## config.mk

```make
export PLATFORM = asap7
export DESIGN_NAME = rf_dump_reader
export DESIGN_NICKNAME = d
export VERILOG_FILES = /design/src/rtl/rf_dump_reader.sv
export SDC_FILE = /design/constraint.sdc
export NUM_CORES = 1
export LEC_CHECK = 0
export BUFFER_PORTS_ARGS = -buffer_cell BUFx3_ASAP7_75t_R
export CELL_PAD_IN_SITES_DETAIL_PLACEMENT = 0
export CELL_PAD_IN_SITES_GLOBAL_PLACEMENT = 2
export CORE_MARGIN = 2.5
export CORE_UTILIZATION = 38
export CORNER = TC
export CTS_CLUSTER_DIAMETER = 40
export DETAILED_ROUTE_END_ITERATION = 12
export GPL_ROUTABILITY_DRIVEN = 0
export PLACE_DENSITY_LB_ADDON = 0.1
export RECOVER_POWER = 25
export REMOVE_ABC_BUFFERS = 1
export SLEW_MARGIN = 20
export SYNTH_ARGS = -nofsm -noshare
export SYNTH_HDL_FRONTEND = slang
export SYNTH_SLANG_ARGS = --single-unit
```

## constraint.sdc

```tcl
# times in ps, capacitances in fF
create_clock -name clk -period 490 [get_ports clk]
set_clock_uncertainty 15 [all_clocks]
set_input_delay 24.5 -clock clk [delete_from_list [all_inputs] [get_ports clk]]
set_output_delay 24.5 -clock clk [all_outputs]
set_load 5 [all_outputs]
```

## src/rtl/rf_dump_reader.sv

```systemverilog
// Register-file readback engine: walks an inclusive (possibly wrapping) address range and
// streams each word with its index over valid/ready, keeping a running sum checksum.
module rf_dump_reader #(
  parameter int unsigned ADDR_W  = 5,
  parameter int unsigned DATA_W  = 32,
  parameter int unsigned ZERO_X0 = 1
) (
  input  logic              clk,
  input  logic              rst,
  input  logic              start,
  input  logic [ADDR_W-1:0] start_addr,
  input  logic [ADDR_W-1:0] end_addr,
  output logic [ADDR_W-1:0] rf_addr,
  input  logic [DATA_W-1:0] rf_data,
  output logic              out_valid,
  input  logic              out_ready,
  output logic [DATA_W-1:0] out_data,
  output logic [ADDR_W-1:0] out_idx,
  output logic              busy,
  output logic              done,
  output logic [DATA_W-1:0] checksum
);

  typedef enum logic [1:0] {StIdle, StRead, StSend, StDone} state_e;

  state_e            state;
  logic [ADDR_W-1:0] end_q;
  logic              force_zero;

  // rf_addr doubles as the current walk address; it only moves after a handshake.
  assign force_zero = (ZERO_X0 != 0) && (rf_addr == '0);

  always_ff @(posedge clk or posedge rst) begin
    if (rst) begin
      state     <= StIdle;
      end_q     <= '0;
      rf_addr   <= '0;
      out_valid <= 1'b0;
      out_data  <= '0;
      out_idx   <= '0;
      busy      <= 1'b0;
      done      <= 1'b0;
      checksum  <= '0;
    end else begin
      done <= 1'b0;
      unique case (state)
        StIdle: begin
          if (start) begin
            end_q    <= end_addr;
            rf_addr  <= start_addr;
            checksum <= '0;
            busy     <= 1'b1;
            state    <= StRead;
          end
        end
        StRead: begin
          out_data  <= force_zero ? '0 : rf_data;
          out_idx   <= rf_addr;
          out_valid <= 1'b1;
          state     <= StSend;
        end
        StSend: begin
          if (out_valid && out_ready) begin
            checksum  <= checksum + out_data;
            out_valid <= 1'b0;
            if (rf_addr == end_q) begin
              busy  <= 1'b0;
              done  <= 1'b1;
              state <= StDone;
            end else begin
              rf_addr <= rf_addr + 1'b1;
              state   <= StRead;
            end
          end
        end
        StDone: begin
          state <= StIdle;
        end
        default: state <= StIdle;
      endcase
    end
  end

endmodule
```

==> results of run 1 <==
cells by family (layout without fill, tap and decap cells):
kind of cell               after synthesis  in the layout  share of synthesized area, %
xor gates and xnor gates                61             61                          10.9
other                                    1             84                        0.0483
DFF                                     84             84                          35.2
adders and majority gates               28             28                          4.14
AOI/OAI and AO/OA                      192            192                          24.7
buffers and inverters                  127            367                          7.59
and+or+nand+nor                        174            174                          17.4
power breakdown:
part           internal, mW  leakage (nW)  switching, mW
clock                0.0488          1.82         0.0735
combinational         0.585          75.6          0.639
sequential            0.325          13.8          0.149
area by class of cell:
class	count	area, um^2	share of cell area, %
Tie cell	84	3.67	3.15
Inverter	98	4.30	3.68
Multi-Input combinational cell	455	51.7	44.3
Sequential cell	84	31.8	27.3
Timing Repair Buffer	254	20.5	17.5
Clock buffer	12	1.27	1.09
Clock inverter	3	0.262	0.225
Tap cell	112	3.27	2.80
layer usage:
layer  up-vias  GRT usage, %  part of all wire (%)
M3         358          14.3                    48
M1        2820             -                     -
M2        4136          15.2                    38
M6           0             0                     0
M7           -             0                     0
M5           0          2.33                   4.8
M4          84          2.69                   9.4
worst register-to-register path: cells and delay by family, from the launching register on:
kind | cells | stage delay (ps)
AND/OR/NAND/NOR | 1 | 23
adder cells (fa/ha/maj) | 2 | 74
XOR/XNOR | 1 | 23
AO/OA/AOI/OAI | 6 | 187
buffers and inverters | 1 | 29
flip-flops | 1 | 75
state kept, by name, summed over array words and instances (netlist names):
signal / flops
state: 2
out_idx: 5
busy: 1
rf_addr: 5
end_q: 5
done: 1
out_valid: 1
out_data: 32
checksum: 32
through the flow:
stage               util (%)  setup slack (ps)  hold WS, ps
floorplan                  -             -77.4         15.6
global placement        45.7              57.9         31.4
detailed placement      45.7              52.5         31.7
CTS                     50.2              48.5         1.92
global route            50.2              31.6         2.24
finish                  50.2              48.8         5.73
Yosys cell counts (all sizes together), types with 26 or more instances:
cell and instances:
AO21 42, AND3 33, XOR2 31, OR2 28, INV 98, BUF 29
AO22 38, XNOR2 30, MAJ 27, OA21 40, AND2 26, DFFASRHQN 84
NAND2 34, OAI21 32
final timing paths:
path                             start           end  slack [ps]  depth (start not counted)
setup / recovery           checksum[1]  checksum[26]          49                         11
hold / removal                   start          busy           6                          5
setup reg to reg           checksum[1]  checksum[26]          49                         11
hold reg to reg                   busy          busy          45                          1
max in group asynchronous          rst  checksum[13]         157                          5
min in group asynchronous          rst   out_data[0]         104                          4
what timing repair did:
| item | CTS | global route |
|---|---|---|
| hold buffers | 125 | 0 |
| setup buffers | 0 | 0 |
| hold endpoints to repair | 102 | 0 |
==> impl_metrics.ini, run 1 <==
[outcome]
status = finished, violations left
violations = capacitance limit, slew limit

[timing]
setup_tns_ps = 0
clock.fmax_mhz = 2270
finalCriticalPeriod_ps = 441
tightest_slew_ps = 516
period_share_pct = 90.0
relSlewSlack_pct = -61.4
rsz0062_at_grt = no
setup_viol = 0
hold_viol = 0
maxSlewViolCount = 58

[logic_synthesis]
synth.top_cells.by_area = DFFASRHQNx1, AO22x1, XOR2x2, INVx1, XNOR2x2
synthCells = 667
ys.flop_type = DFFASRHQNx1
synth-async-reset-ratio_pct = 100
synth_area_um2 = 90.5
yosys_register_bits = 84
yosysWarnings = 1
syn_avg_cell_area_um2 = 0.136
yosys.area.top_type = DFFASRHQNx1
synth_top_cell_area_share_pct = 35.2
ys_seq_area_share_pct = 35.2
ys_types = 43

[drt]
routedWlPerCell_um = 2.22
m4_length_um = 229
viasPerCell = 6.71
routed_wl_um = 2440
drtAntennaViolNets = 0
vias = 7398
wl_m3_um = 1170
first_iter_violations = 168
drt-pass1-iter-count = 4
drcViolationCount = 0
wirelength_m2_um = 925

[clocking]
cts_tree = done
cts_buffers = 9
cts.sink_count = 84
insertion_delay_ps = 66
htree_levels = 3
ctsResizeCount = 0
clockBufferDepth = 2
clkTransAtPathRegs_ps = 26
root_buffer = BUFx4

[placed_design]
placed_cells = 962
hpwl_um = 1850
portBuffers = 122
placed_area_um2 = 106

[grt]
overflow = 0
grt_usage_pct = 7.09
grt_pass1_wl_um = 3780
grt_max_degree = 58
grt_pass1_vias = 6926

[setup_path]
critPathTopFamily = compound AO/OA/AOI/OAI gates
slowest_delay_ps = 75
crit_fanout = 4
cpMaxStageDelayCell = DFFASRHQNx1
crit_buf_inv = 1
worst_setup_path_start_kind = flop
crit_required_ps = 525
crit_type = reg2reg
worstSetupEndpointType = flop
cp_data_arrival_time_ps = 476
worstPathCellList = INVx1 > FAx1 > MAJx2 > OA211x2 > NOR2x1 > AOI211x1 > OA221x2 > OA21x2 > XNOR2x1 > OAI21x1 > AO21x2

[finish]
area_growth_pct = 29.1
n_fill_cell = 1306
layout_common_cells = BUFx2, BUFx3, INVx1
layout_commonest_cell = BUFx2
stdcell_count = 1102
nets = 1033
n_antenna_cell = 0
finalInstanceArea_um2 = 117
drive_above_1_share_pct = 47.1

[power]
power_density_nw_per_um2 = 15600
power_mw = 1.82
power_leakage_nw = 91.2
peakVddDrop_v = 0.00404

[floorplan]
core_area_um2 = 233
die_area_um2 = 417
die_x_um = 20.4
num_rows = 56
start_util_pct = 38.9
die_y_um = 20.4
ios = 123

[worst_hold_path]
hold_class = in2reg

[job]
drv_cap = 1
No activity file was read; power rests on OpenSTA's default activity.
==> inputs of run 2 (changes only) <==
Settings changed: ABC_AREA from default to 1, CORE_UTILIZATION 38 to 37.
==> impl_metrics.ini, run 2 <==
[outcome]
status = finished, final reports clean

[finish]
area_growth_pct = 27.5
biggestRegsByFlops = checksum: 32 flops, out_data: 32 flops
nets = 1213
layout_commonest_cell = INVx1
drive_above_1_share_pct = 33.6
n_antenna_cell = 0
layout_common_cells = INVx1, BUFx2, BUFx3

[grt]
grt_max_degree = 49
overflow = 0
grt_pass1_wl_um = 4100
grt_usage_pct = 7.02
grt_pass1_vias = 7633

[logic_synthesis]
ys_types = 34
yosys_register_bits = 84
synth_top_cell_area_share_pct = 31.4
yosysWarnings = 1
ys_seq_area_share_pct = 31.4
syn_avg_cell_area_um2 = 0.121
synth.top_cells.by_area = DFFASRHQNx1, OAI21x1, NAND2x1, NOR2x1, INVx1
ys.flop_type = DFFASRHQNx1
yosys.area.top_type = DFFASRHQNx1
synth_top_cells_by_count = INVx1, NAND2x1, OAI21x1, NOR2x1, DFFASRHQNx1
synth.most_common_cell = INVx1
synthCells = 835
synth_area_um2 = 101
synth-async-reset-ratio_pct = 100

[setup_path]
worstSetupEndpointType = flop
worst_setup_path_start_kind = flop
crit_type = reg2reg
cp_data_arrival_time_ps = 415
worst_r2r_path_depth = 9
crit_fanout = 26
crit_required_ps = 531

[drt]
routedWlPerCell_um = 2.10
drtAntennaViolNets = 0
viasPerCell = 6.23
drcViolationCount = 0
vias = 8049
routed_wl_um = 2710
first_iter_violations = 108
drt-pass1-iter-count = 3

[power]
power_density_nw_per_um2 = 13600
power_mw = 1.76
comb_power_share_pct = 67.6
power_leakage_nw = 101
power.share.switching_pct = 52.4
power.switching_uw = 920
pwr-share-clk_pct = 7.6
p_int_uw = 835
peakVddDrop_v = 0.00532
p_seq_share_pct = 24.8

[clocking]
clockBufferDepth = 2
ctsResizeCount = 0
insertion_delay_ps = 71
cts_buffers = 9
cts_tree = done
cts.sink_count = 84
clkTransAtPathRegs_ps = 31
root_buffer = BUFx4
htree_levels = 3
cts_setup_buffers = 0

[timing]
period_share_pct = 76.4
setup_tns_ps = 0
layout_setup_ws_ps = 116
clock.fmax_mhz = 2670
relSlewSlack_pct = 32.8
finalCriticalPeriod_ps = 374
hold_viol = 0
setup_viol = 0
tightest_slew_ps = 215
rsz0062_at_grt = no
maxSlewViolCount = 0

[worst_hold_path]
holdPathStages = 5
hold_class = in2reg

[floorplan]
num_rows = 60
die_x_um = 21.5
core_area_um2 = 267
ios = 123
start_util_pct = 38.0
die_area_um2 = 464
die_y_um = 21.5

[placed_design]
hpwl_um = 2120
post-place-ws_ps = 113
portBuffers = 122

[job]
drv_cap = 0
[run 2: cell families (layout without fill, tap and decap cells)]
kind of cell | Yosys count | in the layout | synth area share, %
AO/OA/AOI/OAI | 233 | 233 | 25.4
XOR/XNOR | 50 | 50 | 7.94
adder cells (fa/ha/maj) | 2 | 2 | 0.331
buffers and inverters | 179 | 432 | 8.82
flip-flops | 84 | 84 | 31.4
other | 1 | 84 | 0.0432
AND/OR/NAND/NOR | 286 | 286 | 26.0
[run 2: final timing paths]
check	from	to	slack, ps
setup / recovery	state[0]	checksum[0]	116
hold / removal	rf_data[20]	out_data[20]	3
setup reg to reg	state[0]	checksum[0]	116
hold reg to reg	busy	busy	41
max in group asynchronous	rst	checksum[25]	272
min in group asynchronous	rst	out_data[21]	33
[run 2: power groups by stage]
stage | Combinational (mW) | Sequential (mW) | Clock [mW]
after CTS | 1.20 | 0.437 | 0.137
after global placement | 1.16 | 0.441 | 0
after global routing | 1.25 | 0.445 | 0.142
after detailed placement | 1.16 | 0.443 | 0
after floorplan | 0.927 | 0.427 | 0
final | 1.19 | 0.435 | 0.134
[run 2: area by class of cell]
class	instances	area [um^2]
clock buffers	9	0.919
clock inverters	7	1.04
fillers	1623	138
inverters	156	6.90
multi-input cells	571	60.5
flip-flops and latches	84	31.8
well taps	120	3.50
tie cells	84	3.67
repair buffers	260	20.8
[run 2: critical path, cell delays in order (launching register included)]
cell	delay [ps]
DFFASRHQNx1	71
INVx1	18
NOR2x1	27
AND3x1	35
INVx1	10
BUFx3	30
AND2x4	48
INVx2	55
AO21x1	27
OA21x2	21
[run 2: through the flow]
step,std cells,cell area (um^2),util (%),hold slack [ps]
floorplan,895,103,-,16.4
global placement,1143,118,44.1,35.3
detailed placement,1143,118,44.1,35.4
CTS,1287,129,48.3,0.782
global route,1291,129,48.4,0.964
finish,1291,129,48.4,2.99
[run 2: timing repair]
action                     4_1_cts  5_1_grt
setup endpoints to repair        0        0
hold endpoints to repair        81        4
hold buffers                   128        4
[run 2: routing by layer]
| layer | track usage [%] | vias up | share of wire (%) | routed length (um) |
|---|---|---|---|---|
| M2 | 15.1 | 4490 | 40 | 1070 |
| M6 | 0 | 0 | 0 | 0 |
| M5 | 1.58 | 0 | 3.2 | 86 |
| M7 | 0 | - | 0 | 0 |
| M1 | - | 3204 | - | - |
| M3 | 14.3 | 277 | 49 | 1320 |
| M4 | 3.13 | 78 | 8.4 | 228 |
